<file path="config.mk">
export PLATFORM = asap7
export DESIGN_NAME = move_list_sequencer
export DESIGN_NICKNAME = d
export VERILOG_FILES = /design/src/rtl/move_list_sequencer_pkg.sv /design/src/rtl/move_list_sequencer_best_select.sv /design/src/rtl/move_list_sequencer.sv
export SDC_FILE = /design/constraint.sdc
export NUM_CORES = 1
export LEC_CHECK = 0
export BUFFER_PORTS_ARGS = -buffer_cell BUFx4_ASAP7_75t_R
export CAP_MARGIN = 20
export CORE_UTILIZATION = 30
export CORNER = TC
export DETAILED_ROUTE_END_ITERATION = 6
export PLACE_DENSITY = 0.55
export SLEW_MARGIN = 20
export SYNTH_ARGS = -nofsm -noshare
export SYNTH_HDL_FRONTEND = slang
export SYNTH_HIERARCHICAL = 1
export SYNTH_MINIMUM_KEEP_SIZE = 0
export SYNTH_SLANG_ARGS = --single-unit
export TNS_END_PERCENT = 100
</file>
<file path="constraint.sdc">
# times in ps, capacitances in fF
create_clock -name clk -period 610 [get_ports clk]
set_clock_uncertainty 5 [all_clocks]
set_input_delay 0 -clock clk [delete_from_list [all_inputs] [get_ports clk]]
set_output_delay 0 -clock clk [all_outputs]
set_load 2 [all_outputs]
</file>
<file path="src/rtl/move_list_sequencer_pkg.sv">
// Shared move/board constants plus the sequencer state and status encodings.
package move_list_sequencer_pkg;

    localparam int SQ_BITS    = 6;
    localparam int PROMO_BITS = 4;
    localparam int UCI_BITS   = PROMO_BITS + 2 * SQ_BITS;
    localparam int LAT_CNT_W  = 4;

    typedef enum logic [2:0] {
        ST_IDLE       = 3'd0,
        ST_WAIT_GEN   = 3'd1,
        ST_RD_WAIT    = 3'd2,
        ST_CAPTURE    = 3'd3,
        ST_EMIT       = 3'd4,
        ST_TERMINAL   = 3'd5,
        ST_CLEAR      = 3'd6,
        ST_CLEAR_WAIT = 3'd7
    } seq_state_t;

    typedef enum logic [1:0] {
        STATUS_NORMAL     = 2'd0,
        STATUS_MATE       = 2'd1,
        STATUS_STALEMATE  = 2'd2,
        STATUS_REPETITION = 2'd3
    } seq_status_t;

    function automatic seq_status_t terminal_status(input logic mate, input logic stalemate,
                                                    input logic rep);
        if (mate)           return STATUS_MATE;
        else if (stalemate) return STATUS_STALEMATE;
        else if (rep)       return STATUS_REPETITION;
        else                return STATUS_NORMAL;
    endfunction

endpackage

</file>
<file path="src/rtl/move_list_sequencer_best_select.sv">
// Best-move record: side-relative signed key compare; ties keep the earlier index.
module move_best_select #(
    parameter int IDX_W  = 8,
    parameter int EVAL_W = 24,
    parameter int UCI_W  = 16
) (
    input  logic                     clk,
    input  logic                     reset_n,
    input  logic                     i_clear,
    input  logic                     i_load,
    input  logic                     i_first,
    input  logic                     i_white_to_move,
    input  logic [IDX_W-1:0]         i_index,
    input  logic [UCI_W-1:0]         i_uci,
    input  logic signed [EVAL_W-1:0] i_eval,
    output logic [IDX_W-1:0]         o_best_index,
    output logic [UCI_W-1:0]         o_best_uci,
    output logic signed [EVAL_W-1:0] o_best_eval
);

    logic signed [EVAL_W:0] w_ext;
    logic signed [EVAL_W:0] w_key;
    logic                   w_better;
    logic signed [EVAL_W:0] r_key;
    logic [IDX_W-1:0]       r_index;
    logic [UCI_W-1:0]       r_uci;
    logic signed [EVAL_W-1:0] r_eval;

    // One extra bit so negating the most negative eval cannot overflow.
    assign w_ext    = {i_eval[EVAL_W-1], i_eval};
    assign w_key    = i_white_to_move ? w_ext : -w_ext;
    assign w_better = i_first || (w_key > r_key);

    always_ff @(posedge clk or negedge reset_n) begin
        if (!reset_n) begin
            r_key   <= '0;
            r_index <= '0;
            r_uci   <= '0;
            r_eval  <= '0;
        end else if (i_clear) begin
            r_key   <= '0;
            r_index <= '0;
            r_uci   <= '0;
            r_eval  <= '0;
        end else if (i_load && w_better) begin
            r_key   <= w_key;
            r_index <= i_index;
            r_uci   <= i_uci;
            r_eval  <= i_eval;
        end
    end

    assign o_best_index = r_index;
    assign o_best_uci   = r_uci;
    assign o_best_eval  = r_eval;

endmodule

</file>
<file path="src/rtl/move_list_sequencer.sv">
// Drains the generated move list, either streaming every move or emitting only the best,
// and reports root terminal status when there are no moves.
module move_list_sequencer
    import move_list_sequencer_pkg::*;
#(
    parameter int MAX_POSITIONS_LOG2 = 8,
    parameter int EVAL_WIDTH         = 24,
    parameter int UCI_WIDTH          = UCI_BITS,
    parameter int RD_LATENCY         = 5
) (
    input  logic                          clk,
    input  logic                          reset_n,
    input  logic                          start,
    input  logic                          mode_best,
    input  logic                          am_moves_ready,
    input  logic                          am_idle,
    input  logic [MAX_POSITIONS_LOG2-1:0] am_move_count,
    input  logic                          initial_mate,
    input  logic                          initial_stalemate,
    input  logic                          initial_thrice_rep,
    input  logic                          white_to_move,
    input  logic [UCI_WIDTH-1:0]          uci_in,
    input  logic signed [EVAL_WIDTH-1:0]  eval_in,
    output logic [MAX_POSITIONS_LOG2-1:0] am_move_index,
    output logic                          am_clear_moves,
    output logic                          out_valid,
    input  logic                          out_ready,
    output logic [MAX_POSITIONS_LOG2-1:0] out_index,
    output logic [UCI_WIDTH-1:0]          out_uci,
    output logic signed [EVAL_WIDTH-1:0]  out_eval,
    output logic                          out_last,
    output logic                          done,
    output logic [1:0]                    status,
    output logic                          busy
);

    localparam int IDX_W = MAX_POSITIONS_LOG2;
    localparam logic [LAT_CNT_W-1:0] LAT_LAST = LAT_CNT_W'(RD_LATENCY - 1);

    seq_state_t               r_state, w_state_nxt;
    seq_status_t              r_status, w_status_nxt;
    logic [IDX_W-1:0]         r_index, w_index_nxt;
    logic [IDX_W-1:0]         r_count, w_count_nxt;
    logic [LAT_CNT_W-1:0]     r_lat_cnt, w_lat_nxt;
    logic                     r_mode_best, w_mode_nxt;
    logic                     r_wtm, w_wtm_nxt;
    logic [UCI_WIDTH-1:0]     r_uci, w_uci_nxt;
    logic signed [EVAL_WIDTH-1:0] r_eval, w_eval_nxt;
    logic                     r_done, w_done_nxt;
    logic                     w_best_clear, w_best_load, w_is_last;
    logic [IDX_W-1:0]         w_best_index;
    logic [UCI_WIDTH-1:0]     w_best_uci;
    logic signed [EVAL_WIDTH-1:0] w_best_eval;

    // Count is at least 1 whenever this is consulted, so no underflow.
    assign w_is_last = (r_index == r_count - IDX_W'(1));

    always_ff @(posedge clk or negedge reset_n) begin
        if (!reset_n) begin
            r_state     <= ST_IDLE;
            r_status    <= STATUS_NORMAL;
            r_index     <= '0;
            r_count     <= '0;
            r_lat_cnt   <= '0;
            r_mode_best <= 1'b0;
            r_wtm       <= 1'b0;
            r_uci       <= '0;
            r_eval      <= '0;
            r_done      <= 1'b0;
        end else begin
            r_state     <= w_state_nxt;
            r_status    <= w_status_nxt;
            r_index     <= w_index_nxt;
            r_count     <= w_count_nxt;
            r_lat_cnt   <= w_lat_nxt;
            r_mode_best <= w_mode_nxt;
            r_wtm       <= w_wtm_nxt;
            r_uci       <= w_uci_nxt;
            r_eval      <= w_eval_nxt;
            r_done      <= w_done_nxt;
        end
    end

    always_comb begin
        w_state_nxt  = r_state;
        w_status_nxt = r_status;
        w_index_nxt  = r_index;
        w_count_nxt  = r_count;
        w_lat_nxt    = r_lat_cnt;
        w_mode_nxt   = r_mode_best;
        w_wtm_nxt    = r_wtm;
        w_uci_nxt    = r_uci;
        w_eval_nxt   = r_eval;
        w_done_nxt   = 1'b0;
        w_best_clear = 1'b0;
        w_best_load  = 1'b0;
        case (r_state)
            ST_IDLE: begin
                if (start) begin
                    w_state_nxt  = ST_WAIT_GEN;
                    w_mode_nxt   = mode_best;
                    w_wtm_nxt    = white_to_move;
                    w_status_nxt = STATUS_NORMAL;
                    w_best_clear = 1'b1;
                end
            end
            ST_WAIT_GEN: begin
                if (am_moves_ready) begin
                    w_count_nxt = am_move_count;
                    w_index_nxt = '0;
                    w_lat_nxt   = '0;
                    w_state_nxt = (am_move_count == '0) ? ST_TERMINAL : ST_RD_WAIT;
                end
            end
            ST_RD_WAIT: begin
                if (r_lat_cnt == LAT_LAST) w_state_nxt = ST_CAPTURE;
                else                       w_lat_nxt   = r_lat_cnt + LAT_CNT_W'(1);
            end
            ST_CAPTURE: begin
                w_uci_nxt  = uci_in;
                w_eval_nxt = eval_in;
                if (!r_mode_best) begin
                    w_state_nxt = ST_EMIT;
                end else begin
                    w_best_load = 1'b1;
                    if (w_is_last) begin
                        w_state_nxt = ST_EMIT;
                    end else begin
                        w_index_nxt = r_index + IDX_W'(1);
                        w_lat_nxt   = '0;
                        w_state_nxt = ST_RD_WAIT;
                    end
                end
            end
            ST_EMIT: begin
                if (out_ready) begin
                    if (r_mode_best || w_is_last) begin
                        w_state_nxt = ST_CLEAR;
                    end else begin
                        w_index_nxt = r_index + IDX_W'(1);
                        w_lat_nxt   = '0;
                        w_state_nxt = ST_RD_WAIT;
                    end
                end
            end
            ST_TERMINAL: begin
                w_status_nxt = terminal_status(initial_mate, initial_stalemate, initial_thrice_rep);
                w_state_nxt  = ST_CLEAR;
            end
            ST_CLEAR: w_state_nxt = ST_CLEAR_WAIT;
            ST_CLEAR_WAIT: begin
                if (!am_moves_ready && am_idle) begin
                    w_done_nxt  = 1'b1;
                    w_state_nxt = ST_IDLE;
                end
            end
            default: w_state_nxt = ST_IDLE;
        endcase
    end

    move_best_select #(
        .IDX_W  (IDX_W),
        .EVAL_W (EVAL_WIDTH),
        .UCI_W  (UCI_WIDTH)
    ) u_best (
        .clk             (clk),
        .reset_n         (reset_n),
        .i_clear         (w_best_clear),
        .i_load          (w_best_load),
        .i_first         (r_index == '0),
        .i_white_to_move (r_wtm),
        .i_index         (r_index),
        .i_uci           (uci_in),
        .i_eval          (eval_in),
        .o_best_index    (w_best_index),
        .o_best_uci      (w_best_uci),
        .o_best_eval     (w_best_eval)
    );

    assign am_move_index  = r_index;
    assign am_clear_moves = (r_state == ST_CLEAR);
    assign out_valid      = (r_state == ST_EMIT);
    assign out_index      = r_mode_best ? w_best_index : r_index;
    assign out_uci        = r_mode_best ? w_best_uci : r_uci;
    assign out_eval       = r_mode_best ? w_best_eval : r_eval;
    assign out_last       = out_valid && (r_mode_best || w_is_last);
    assign done           = r_done;
    assign status         = r_status;
    assign busy           = (r_state != ST_IDLE);

endmodule
</file>
Word level (Yosys, flattened, before mapping)
Cells that the tools add are included.

word-level totals
  register bits = 141
  memory bits (read-only) = 0
  latch bits = 0
  RAM bits = 0
  memories = 0
  logic and storage cells = 103

operators by class
  multiply operators = 0
  $lt $le $gt $ge = 1
  $add $sub $neg = 4
  bitwise gates (word level) = 0
  equal/unequal tests = 18
  div/mod/pow operators = 0
  mux-type cells = 46
  reductions and logical operators = 20
  shift operators = 0

operator list
  kind                 count
  $mux 25              3
  $mux 24              3
  $mux 8               8
  $mux 16              3
  $mux 3               9
  $gt 25x25->1         1
  $neg 24->25          1
  $mux 4               6
  $pmux 3 s8           1
  $pmux 8 s3           1
  $logic_not 8->1      2
  $ne 2x2->1 const B   8
  $pmux 4 s4           1
  $eq 3x3->1 const B   4
  $add 8x1->8 const B  1
  $eq 8x8->1           1
  $mux 2               4
  $sub 8x1->8 const B  1
  $reduce_and 7->1     1
  $eq 3x2->1 const B   2
  $mux 1               6
  $reduce_and 2->1     3
  $reduce_and 6->1     1
  $reduce_bool 3->1    2
  other kinds (12)     16

Depth between registers and ports, before layout
Gate-level depths: netlist of the first run.

  depth in word-level cells = 7
  mapped depth = 16

Hierarchy
The synthesis of the first run kept the hierarchy.

modules (own cells, without submodules)
  module               instances  area each (um^2)  cells each
  move_best_select     1          78.309            614
  move_list_sequencer  1          63.423            506

Worst setup path before layout of the first run
No wires, ideal clock.

  kind = register to register
  from = register r_wtm
  to = register u_best.r_eval[12] (netlist: u_best/o_best_eval[12])
  arrival = 457.6 ps
  setup time = 18.8 ps
  required time = 586.2 ps
  cell stages (with the launch flop) = 16
  setup slack = 128.7 ps
  cells stage by stage = DFFASRHQNx1 INVx1 INVx1 BUFx2 BUFx2 OA31x2 OA211x2 OR3x1 NOR2x1 OAI21x1 OA211x2 AOI221x1 BUFx6f BUFx4f AND3x1 AO21x2

on the way
  word-level cells in the longest chain between the ends = 5

ends and longest elaborated chain
  item                                RTL line                               text
  start, declared                     move_list_sequencer.sv:46              logic r_wtm, w_wtm_nxt;
  start signal, assigned              move_list_sequencer.sv:77              r_wtm <= w_wtm_nxt;
  $mux 25                             move_list_sequencer_best_select.sv:31  assign w_key = i_white_to_move ? w_ext : -w_ext;
  $gt 25x25->1                        move_list_sequencer_best_select.sv:32  assign w_better = i_first || (w_key > r_key);
  $logic_or 1x1->1                    move_list_sequencer_best_select.sv:32
  $logic_and 1x1->1                   move_list_sequencer_best_select.sv:45  end else if (i_load && w_better) begin
  $reduce_bool 2->1 (no source line)  --
  end signal, assigned                move_list_sequencer_best_select.sv:49  r_eval <= i_eval;
  end, declared                       move_list_sequencer_best_select.sv:27  logic signed [EVAL_W-1:0] r_eval;

No other way between the ends.
A chain may end at the register's enable or synchronous reset.

Worst setup path after layout of the first run
  from = register r_wtm
  to = register u_best.r_key[6]

on the way
  word-level cells in the longest chain between the ends = 5
  elaborated cells between the ends (all ways) = 7

ends and longest elaborated chain
  item                                RTL line                               text
  $mux 25 *                           move_list_sequencer_best_select.sv:31
  $gt 25x25->1                        move_list_sequencer_best_select.sv:32
  $logic_or 1x1->1                    move_list_sequencer_best_select.sv:32
  $logic_and 1x1->1                   move_list_sequencer_best_select.sv:45
  $reduce_bool 2->1 (no source line)  --
  end signal, assigned                move_list_sequencer_best_select.sv:46  r_key <= w_key;
  end, declared                       move_list_sequencer_best_select.sv:24  logic signed [EVAL_W:0] r_key;

Every way passes the cells marked *; elsewhere a longest branch is shown, timed or not. The select of a mux whose other input is x is not followed.

==> impl_results.md, run 1 <==
- CTS max path bufs: 2
- H-tree lvl count: 4
- Setup TNS Final: 0 ps
- Skew-Pair Late Insertion Delay: 81 ps
- RD Place Congestion: 0.544
- Post-route cell area: 183 um^2
- Gr ovfl total: 0
- # diodes: 0
- Routed vias/inst: 6.74
- Minimum clock period: 557 ps
- Max Fanout on Critical Path: 33
- Hold_ws: 1.46 ps
- Hold Crit Class: in -> async
- Layout cell share with drive strength beyond 1: 0.397
- Largest net degree at the start of global routing: 84
- Worst-path cell chain: INVx1 -> BUFx3 -> NOR2x1 -> AO32x1 -> AO221x1 -> OR5x1 -> OR4x1 -> NOR2x1 -> AO31x2 -> AO221x2 -> BUFx3 -> OA211x2
- Outcome: completed
- CTS root buf: BUFx8
- Max-slew violations: 0
- FMAX: 1790 MHz
- Setup crit end kind: flip-flop
- Chip height: 23.7 um
- Avg Cell Area, Syn: 0.127 um^2
- Global routing usage on M4: 0.0205
- Placement Cell Area: 160 um^2
- Chip width: 23.7 um
- CP Launch Type: flip-flop
- TritonCTS buffer count: 17
- M3 GRT Util: 0.158
- Post-DP HPWL: 2260 um
- Seq/Total Area, Yosys: 0.374
- Worst path bufs/invs: 3
- Setup CP Type: reg -> reg
- Final worst slack: 52.6 ps
- Core area: 469 um^2
- PD cells: 11200 nW/um^2
- Seq cells post-synth: 140
- Critical-path top delay cell: AO221x2
- Initial Utilization: 0.302
- IO Port Bufs: 121
- Global Route Usage Sum: 0.0780
- Dpl ws: 62.0 ps
- Leakage: 142 nW
- Cell area after synthesis: 142 um^2
- Vias in the first global route: 10.9k
- Least-Margin Pin Slew: 233 ps
- CP top delay family: compound AO/OA/AOI/OAI gates
- GRT M2 Usage: 0.189
- Max cap viols: 0
- Grt peak-use layer: M2
- Layout area overhead: 29.3%
- I/O pin cnt: 122
- RSZ-0062 raised after global routing: no
- CTS tree: built
- Hold buffers post-CTS: 208
- DRT Wirelength: 3580 um
- Wire length per cell: 2.08 um
- Row count: 80
- Peak supply drop: 4740 uV
- Setup bufs post-CTS: 0
- Final hold vios: 0
- DRC Markers: 0
- Clock Pin Slew Worst Setup and Hold Paths: 12 ps
- Worst EP required: 663 ps
- Yosys cell types: 44
- Final Setup Violations: 0
- Yosys warning total: 33
- Critical Path AT: 610 ps
- First-pass GRT wire length: 5640 um
- Detailed-router iteration count before antenna repair: 4
- DRT iter0 DRCs: 268
- Clk sinks: 140
- CP peak stage delay: 91 ps
- Power after layout: 2.05 mW
- Post-Syn Instances: 1120
- Antenna-violating nets left: 0
- Fin nets: 1608
- Crit share post-route: 0.914
- Slew HR: 0.272
- Die Area: 563 um^2
- DR vias: 11.6k
stage by stage:
| stage | util | std cells |
|---|---|---|
| finish | 0.391 | 1721 |
| global route | 0.391 | 1721 |
| floorplan | - | 1258 |
| global placement | 0.342 | 1479 |
| CTS | 0.389 | 1718 |
| detailed placement | 0.342 | 1479 |
final cells by class:
type / instances / area, um^2
Multi-Input combinational cell: 745 / 75.6
Clock inverter: 8 / 0.671
Tap cell: 160 / 4.67
Clock buffer: 23 / 6.34
Inverter: 157 / 6.93
Fill cell: 2361 / 286
Tie cell: 140 / 6.12
Timing Repair Buffer: 348 / 29.9
Sequential cell: 140 / 53.1
state kept, by name, summed over array words and instances, names as in the netlist, 2 cells and up:
signal and cells:
r_lat_cnt 4, status 2, u_best/o_best_uci 16, r_uci 16, r_eval 24, u_best/o_best_index 8
u_best/r_key 25, u_best/o_best_eval 23, am_move_index 8, r_state 3, r_count 8
logic make-up after synthesis:
group                      after synthesis  share of synthesized area
AOI/OAI and AO/OA                      283                      0.211
and+or+nand+nor                        412                      0.267
DFF                                    140                      0.374
other                                    2                   0.000617
xor gates and xnor gates                42                     0.0480
adders and majority gates                8                    0.00741
buffers and inverters                  233                     0.0915
power breakdown:
group	switching [mW]	internal, mW
combinational	0.553	0.622
clock	0.131	0.223
sequential	0.102	0.423
total	0.786	1.27
per-layer routing:
metal  vias to the layer above  routed length [um]
M7                           -                   0
M6                           0                   0
M5                           0                  72
M4                          75                 262
M3                         577                1710
M2                        6512                1540
M1                        4432                   -
placed cells by master (no fill, tap or decap), types with 20 or more instances in the layout:
cell,instances
XNOR2x2,26
OA21x2,20
INVx1,154
OA211x2,29
BUFx4,121
NAND2x1,51
BUFx2,209
OR4x1,21
AND2x2,100
OR3x1,29
AO21x1,162
AND3x1,69
DFFASRHQNx1,140
TIEHIx1,140
NOR2x1,93
cell usage after synthesis, drive strengths merged:
cell type  number  area [um^2]
AO221           7         1.02
OA211          29         3.38
NOR2           94         8.28
OA21           20         2.04
AND3           69         6.04
NAND3           3        0.481
XNOR2          31         5.04
AO32           10         1.17
AOI21          12         1.40
MAJ             8         1.05
AOI221          3        0.612
OR3            29         2.54
INV           157         6.90
NOR3            6        0.962
OA33            1        0.146
TIEHI           2       0.0875
NAND2          52         4.61
OA31            5         1.09
AO22            1        0.131
XOR2           11         1.76
AND4           11         1.12
AO211           1        0.233
OAI21          12         1.40
BUF            76         6.07
OR2            15         1.31
OR4            21         2.14
AOI211          2        0.350
AO21          172         15.2
OR5             7        0.816
OA22            1        0.146
AND5            5        0.758
DFFASRHQN     140         53.1
AO31            6         1.40
AND2          100         8.75
OA221           1        0.233
path summary, 6_finish.rpt:
| kind | startpoint | endpoint | slack (ps) | depth (start not counted) |
|---|---|---|---|---|
| setup / recovery | r_wtm$_DFFE_PN0P_ | u_best/r_key[6]$_DFFE_PN0P_ | 53 | 12 |
| hold / removal | reset_n | u_best/o_best_index[7]$_DFFE_PN0P_ | 1 | 6 |
| setup reg to reg | r_wtm$_DFFE_PN0P_ | u_best/r_key[6]$_DFFE_PN0P_ | 53 | 12 |
| hold reg to reg | u_best/r_key[2]$_DFFE_PN0P_ | u_best/r_key[2]$_DFFE_PN0P_ | 63 | 1 |
| max in group asynchronous | reset_n | r_eval[5]$_DFFE_PN0P_ | 513 | 6 |
| min in group clk | eval_in[18] | u_best/o_best_eval[18]$_DFFE_PN0P_ | 3 | 5 |
worst register-to-register path: cells and delay by family (launching register included):
kind / cells / stage delay [ps]
and+or+nand+nor: 4 / 134
buffers and inverters: 3 / 122
DFF: 1 / 62
AOI/OAI and AO/OA: 5 / 213
Power figures use the tool's default switching activity.
==> run 2, diff against run 1 <==
- BUFFER_PORTS_ARGS: -buffer_cell BUFx4_ASAP7_75t_R -> unset
- DONT_BUFFER_PORTS: unset -> 1
- PLACE_DENSITY: 0.55 -> 0.53
==> run 2 against run 1 <==
Effect of this change: total power is 1.0% lower; worst setup slack lost 11 ps; clock-buffer cell count shrank 3; combinational power hardly changed; largest cell class unchanged.
==> impl_results.md, run 2 (synthesized netlist as in run 1, its figures left out) <==
- Clock Pin Slew Worst Setup and Hold Paths: 15 ps
- Chip height: 23.7 um
- Wire length per cell: 2.25 um
- Setup TNS Final: 0 ps
- Most frequent cells in the layout: 345 x BUFx2, 162 x AO21x1, 154 x INVx1, 140 x DFFASRHQNx1, 140 x TIEHIx1
- # diodes: 0
- Max-slew violations: 0
- Final hold vios: 0
- Detailed-router iteration count before antenna repair: 3
- Worst-path cell chain: INVx1 -> BUFx3 -> NOR2x1 -> AO32x1 -> AO221x1 -> OR5x1 -> OR4x1 -> AO211x2 -> AO31x2 -> AOI221x1 -> BUFx3 -> AND3x1 -> BUFx2 -> AO21x1 -> BUFx2
- Core area: 469 um^2
- Placement Cell Area: 148 um^2
- Least-Margin Pin Slew: 199 ps
- Minimum clock period: 569 ps
- CP top delay family: buffers and inverters
- CTS tree: built
- Core Util, Final: 0.385
- Setup crit end kind: flip-flop
- Critical-path top delay cell: BUFx3
- FMAX: 1760 MHz
- Routed vias/inst: 6.81
- Initial Utilization: 0.302
- Max reg flops: 25
- M3 WL post-DR: 1820 um
- RSZ-0062 raised after global routing: no
- DRT Wirelength: 3910 um
- CP Launch Type: flip-flop
- Fin nets: 1619
- Worst EP required: 662 ps
- Slew HR: 0.377
- Vias in the first global route: 10.5k
- IO Port Bufs: 0
- TritonCTS buffer count: 17
- Gr ovfl total: 0
- RD Place Congestion: 0.537
- Critical Path AT: 621 ps
- Post-route cell area: 181 um^2
- CP peak stage delay: 66 ps
- Final Setup Violations: 0
- Worst path bufs/invs: 5
- Outcome: completed
- Row count: 80
- Most flops, register: u_best/r_key
- DRT iter0 DRCs: 243
- Leakage: 136 nW
- Global Route Usage Sum: 0.0829
- Setup CP Type: reg -> reg
- Layout cell share with drive strength beyond 1: 0.402
- Wl on M2: 1660 um
- Clk sinks: 140
- Die Area: 563 um^2
- Crit share post-route: 0.933
- CTS max path bufs: 2
- Post-DP HPWL: 2240 um
- PD cells: 11300 nW/um^2
- Antenna-violating nets left: 0
- Chip width: 23.7 um
- H-tree lvl count: 4
- Layout area overhead: 27.4%
- CTS root buf: BUFx8
- Max Fanout on Critical Path: 44
- Max cap viols: 0
- First-pass GRT wire length: 5850 um
- M4 routed WL: 346 um
- Hold Crit Class: in -> reg
- Peak supply drop: 4110 uV
- Skew-Pair Late Insertion Delay: 90 ps
- Largest net degree at the start of global routing: 141
- I/O pin cnt: 122
- DRC Markers: 0
- Commonest non-fill, non-tap cell in the layout: BUFx2
- DR vias: 11.8k
## run 2: changes by cell type in the layout (fill, tap and decap cells not counted), sizes merged
cell	change
BUF	+8
INV	+4
## run 2: repair_timing
action | in CTS | in global routing
setup buffers | 0 | 0
endpoints found under the hold margin | 261 | 64
hold buffers | 280 | 65
## run 2: stage by stage
stage,setup WS [ps],total power [mW],hold WS (ps),instances
after floorplan,129,1.45,-26.2,1258
after global placement,82.0,1.52,-21.6,1354
after detailed placement,79.1,1.53,-20.7,1354
after CTS,40.8,2.01,-51.9,1666
after global routing,14.9,2.12,0.359,1733
final,41.1,2.03,1.30,1733
## run 2: metal layers
layer  global-route usage  vias to the layer above  part of all wire
M1                      -                     4455                 -
M2                  0.207                     6601              0.42
M3                  0.159                      652              0.47
M4                 0.0260                       86             0.089
M5                 0.0143                        0             0.020
M6                      0                        0                 0
M7                      0                        -                 0
## run 2: power by group
part           total [mW]  internal (mW)  switching [mW]
Clock               0.346          0.205           0.140
Sequential          0.525          0.422           0.103
Combinational        1.16          0.597           0.564
## run 2: layout make-up
class | count | area [um^2]
clock buffer | 20 | 5.66
inverter | 157 | 6.93
tie | 140 | 6.12
fill | 2314 | 288
multi-input combinational | 745 | 75.6
sequential | 140 | 53.1
tap | 160 | 4.67
clock inverter | 12 | 1.09
timing repair buffer | 359 | 27.3
## run 2: worst register-to-register path, stage delays in order (launching register included)
cell and delay [ps]:
DFFASRHQNx1 63, INVx1 18, BUFx3 51, NOR2x1 27
AO32x1 35, AO221x1 31, OR5x1 47, OR4x1 42
AO211x2 28, AO31x2 20, AOI221x1 20, BUFx3 66
AND3x1 44, BUFx2 19, AO21x1 15, BUFx2 19
## run 2: final timing paths
| kind | endpoint | cells after the start | start | slack (ps) |
|---|---|---|---|---|
| setup / recovery | u_best/o_best_eval[6]$_DFFE_PN0P_ | 15 | r_wtm$_DFFE_PN0P_ | 41 |
| hold / removal | u_best/r_key[16]$_DFFE_PN0P_ | 5 | eval_in[16] | 1 |
| setup reg to reg | u_best/o_best_eval[6]$_DFFE_PN0P_ | 15 | r_wtm$_DFFE_PN0P_ | 41 |
| hold reg to reg | r_eval[22]$_DFFE_PN0P_ | 2 | r_eval[22]$_DFFE_PN0P_ | 64 |
| max in group asynchronous | u_best/o_best_eval[11]$_DFFE_PN0P_ | 8 | reset_n | 483 |
| min in group asynchronous | r_uci[10]$_DFFE_PN0P_ | 7 | reset_n | 8 |
==> run 3, diff against run 2 <==
- PLACE_DENSITY: 0.53 -> unset
- PLACE_DENSITY_LB_ADDON: unset -> 0.25
==> run 3 against run 2 <==
Effect of this change: the flow now finishes with violations (negative hold slack); cell count increased by 0.81%; first-iteration DRC count increased by 1.2%; critical path depth unchanged; global-route usage increased by 0.052 points; die area unchanged; critical endpoint is now u_best/o_best_uci[11]$_DFFE_PN0P_; non-clock buffer count increased by 15; register-to-register slack got worse by 5 ps; maximum frequency decreased by 0.94%; wire length increased by 0.95%; sequential power about the same.
==> impl_results.md, run 3 (synthesized netlist as in run 1, its figures left out) <==
- Clock Pin Slew Worst Setup and Hold Paths: 14 ps
- Max-slew violations: 0
- Setup crit end kind: flip-flop
- Max Fanout on Critical Path: 38
- Global routing usage on M4: 0.0240
- Post-route cell area: 182 um^2
- Hold buffers post-CTS: 281
- Crit share post-route: 0.941
- # diodes: 0
- Outcome: finished with violations
- Slew HR: 0.208
- DRT iter0 DRCs: 246
- Hold Crit Class: in -> reg
- PD cells: 11200 nW/um^2
- Row count: 80
- Peak supply drop: 5280 uV
- Max reg flops: 25
- First-pass GRT wire length: 5850 um
- IO Port Bufs: 0
- I/O pin cnt: 122
- FMAX: 1740 MHz
- Placement Cell Area: 148 um^2
- Final hold vios: 1
- DRT Wirelength: 3940 um
- Chip height: 23.7 um
- Vias in the first global route: 10.5k
- M3 GRT Util: 0.159
- Grt peak-use layer: M2
- RD Place Congestion: 0.534
- Most flops, register: u_best/r_key
- Filler instances: 2368
- Critical Path AT: 630 ps
- Failing checks: negative hold slack
- Setup bufs post-CTS: 0
- Layout area overhead: 28.4%
- Setup CP Type: reg -> reg
- Max cap viols: 0
- Worst EP required: 665 ps
- DRC Markers: 0
- Clk sinks: 140
- RSZ-0062 raised after global routing: no
- Gr ovfl total: 0
- H-tree lvl count: 4
- Detailed-router iteration count before antenna repair: 4
- Fin nets: 1634
- CTS tree: built
- CTS root buf: BUFx8
- Minimum clock period: 574 ps
- GRT M2 Usage: 0.205
- TritonCTS buffer count: 17
- Leakage: 138 nW
- Chip width: 23.7 um
- Most frequent cells in the layout: 357 x BUFx2, 162 x AO21x1, 154 x INVx1, 140 x DFFASRHQNx1, 140 x TIEHIx1
- Commonest non-fill, non-tap cell in the layout: BUFx2
- Antenna-violating nets left: 0
- Skew-Pair Late Insertion Delay: 90 ps
- Least-Margin Pin Slew: 253 ps
- Largest net degree at the start of global routing: 141
- Hold_ws: -0.401 ps
- Setup TNS Final: 0 ps
- CP Launch Type: flip-flop
- CTS max path bufs: 2
- Wire length per cell: 2.26 um
- Final Setup Violations: 0
- Layout cell share with drive strength beyond 1: 0.407
- Global Route Usage Sum: 0.0834
- DR vias: 11.9k
- Core area: 469 um^2
- Die Area: 563 um^2
- Post-DP HPWL: 2230 um
- Initial Utilization: 0.302
- Routed vias/inst: 6.83
## run 3: cell type report
cell class,count,area [um^2],share of cell area
clock buffers,22,6.14,0.0337
inverters,157,6.93,0.0381
flip-flops and latches,140,53.1,0.292
multi-input cells,745,75.6,0.416
tie cells,140,6.12,0.0337
clock inverters,9,0.729,0.00401
repair buffers,374,28.6,0.157
well taps,160,4.67,0.0256
## run 3: power by group
| part | internal [mW] | switching [mW] | total [mW] |
|---|---|---|---|
| sequential | 0.422 | 0.101 | 0.524 |
| combinational | 0.603 | 0.567 | 1.17 |
| clock | 0.218 | 0.133 | 0.351 |
| total | 1.24 | 0.800 | 2.04 |
## run 3: path summary, 6_finish.rpt
path / slack [ps] / end / depth (start not counted) / startpoint
min in group asynchronous: 11 / r_uci[10]$_DFFE_PN0P_ / 7 / reset_n
hold reg to reg: 64 / r_uci[12]$_DFFE_PN0P_ / 2 / r_uci[12]$_DFFE_PN0P_
setup reg to reg: 36 / u_best/o_best_uci[11]$_DFFE_PN0P_ / 15 / r_wtm$_DFFE_PN0P_
setup / recovery: 36 / u_best/o_best_uci[11]$_DFFE_PN0P_ / 15 / r_wtm$_DFFE_PN0P_
max in group asynchronous: 483 / u_best/r_key[10]$_DFFE_PN0P_ / 8 / reset_n
hold / removal: -0.4 / u_best/r_key[19]$_DFFE_PN0P_ / 6 / eval_in[19]
## run 3: metrics by stage
| step | setup WS, ps | hold slack [ps] | power, mW | std cells | utilization |
|---|---|---|---|---|---|
| final | 35.7 | -0.401 | 2.04 | 1747 | 0.388 |
| after CTS | 47.7 | -52.2 | 2.02 | 1668 | 0.374 |
| after global routing | 21.3 | 0.120 | 2.13 | 1747 | 0.388 |
| after detailed placement | 67.8 | -21.8 | 1.53 | 1356 | 0.315 |
| after floorplan | 129 | -26.2 | 1.45 | 1258 | - |
| after global placement | 68.8 | -21.2 | 1.53 | 1356 | 0.315 |
## run 3: per-layer routing
layer  wire (um)  up-vias  part of all wire
M1             -     4486                 -
M2          1670     6665              0.42
M7             0        -                 0
M4           338      107             0.086
M5           103        2             0.026
M6             0        0                 0
M3          1840      676              0.47
## run 3: critical path, stage by stage (launching register included)
cell and delay, ps:
DFFASRHQNx1 64, INVx1 18, BUFx3 51, NOR2x1 24
AO32x1 35, AO221x1 31, OR5x1 48, OR4x1 41
AO211x2 27, AO31x2 20, AOI221x1 19, BUFx3 58
AND3x1 36, BUFx2 20, AO21x1 16, BUFx2 18
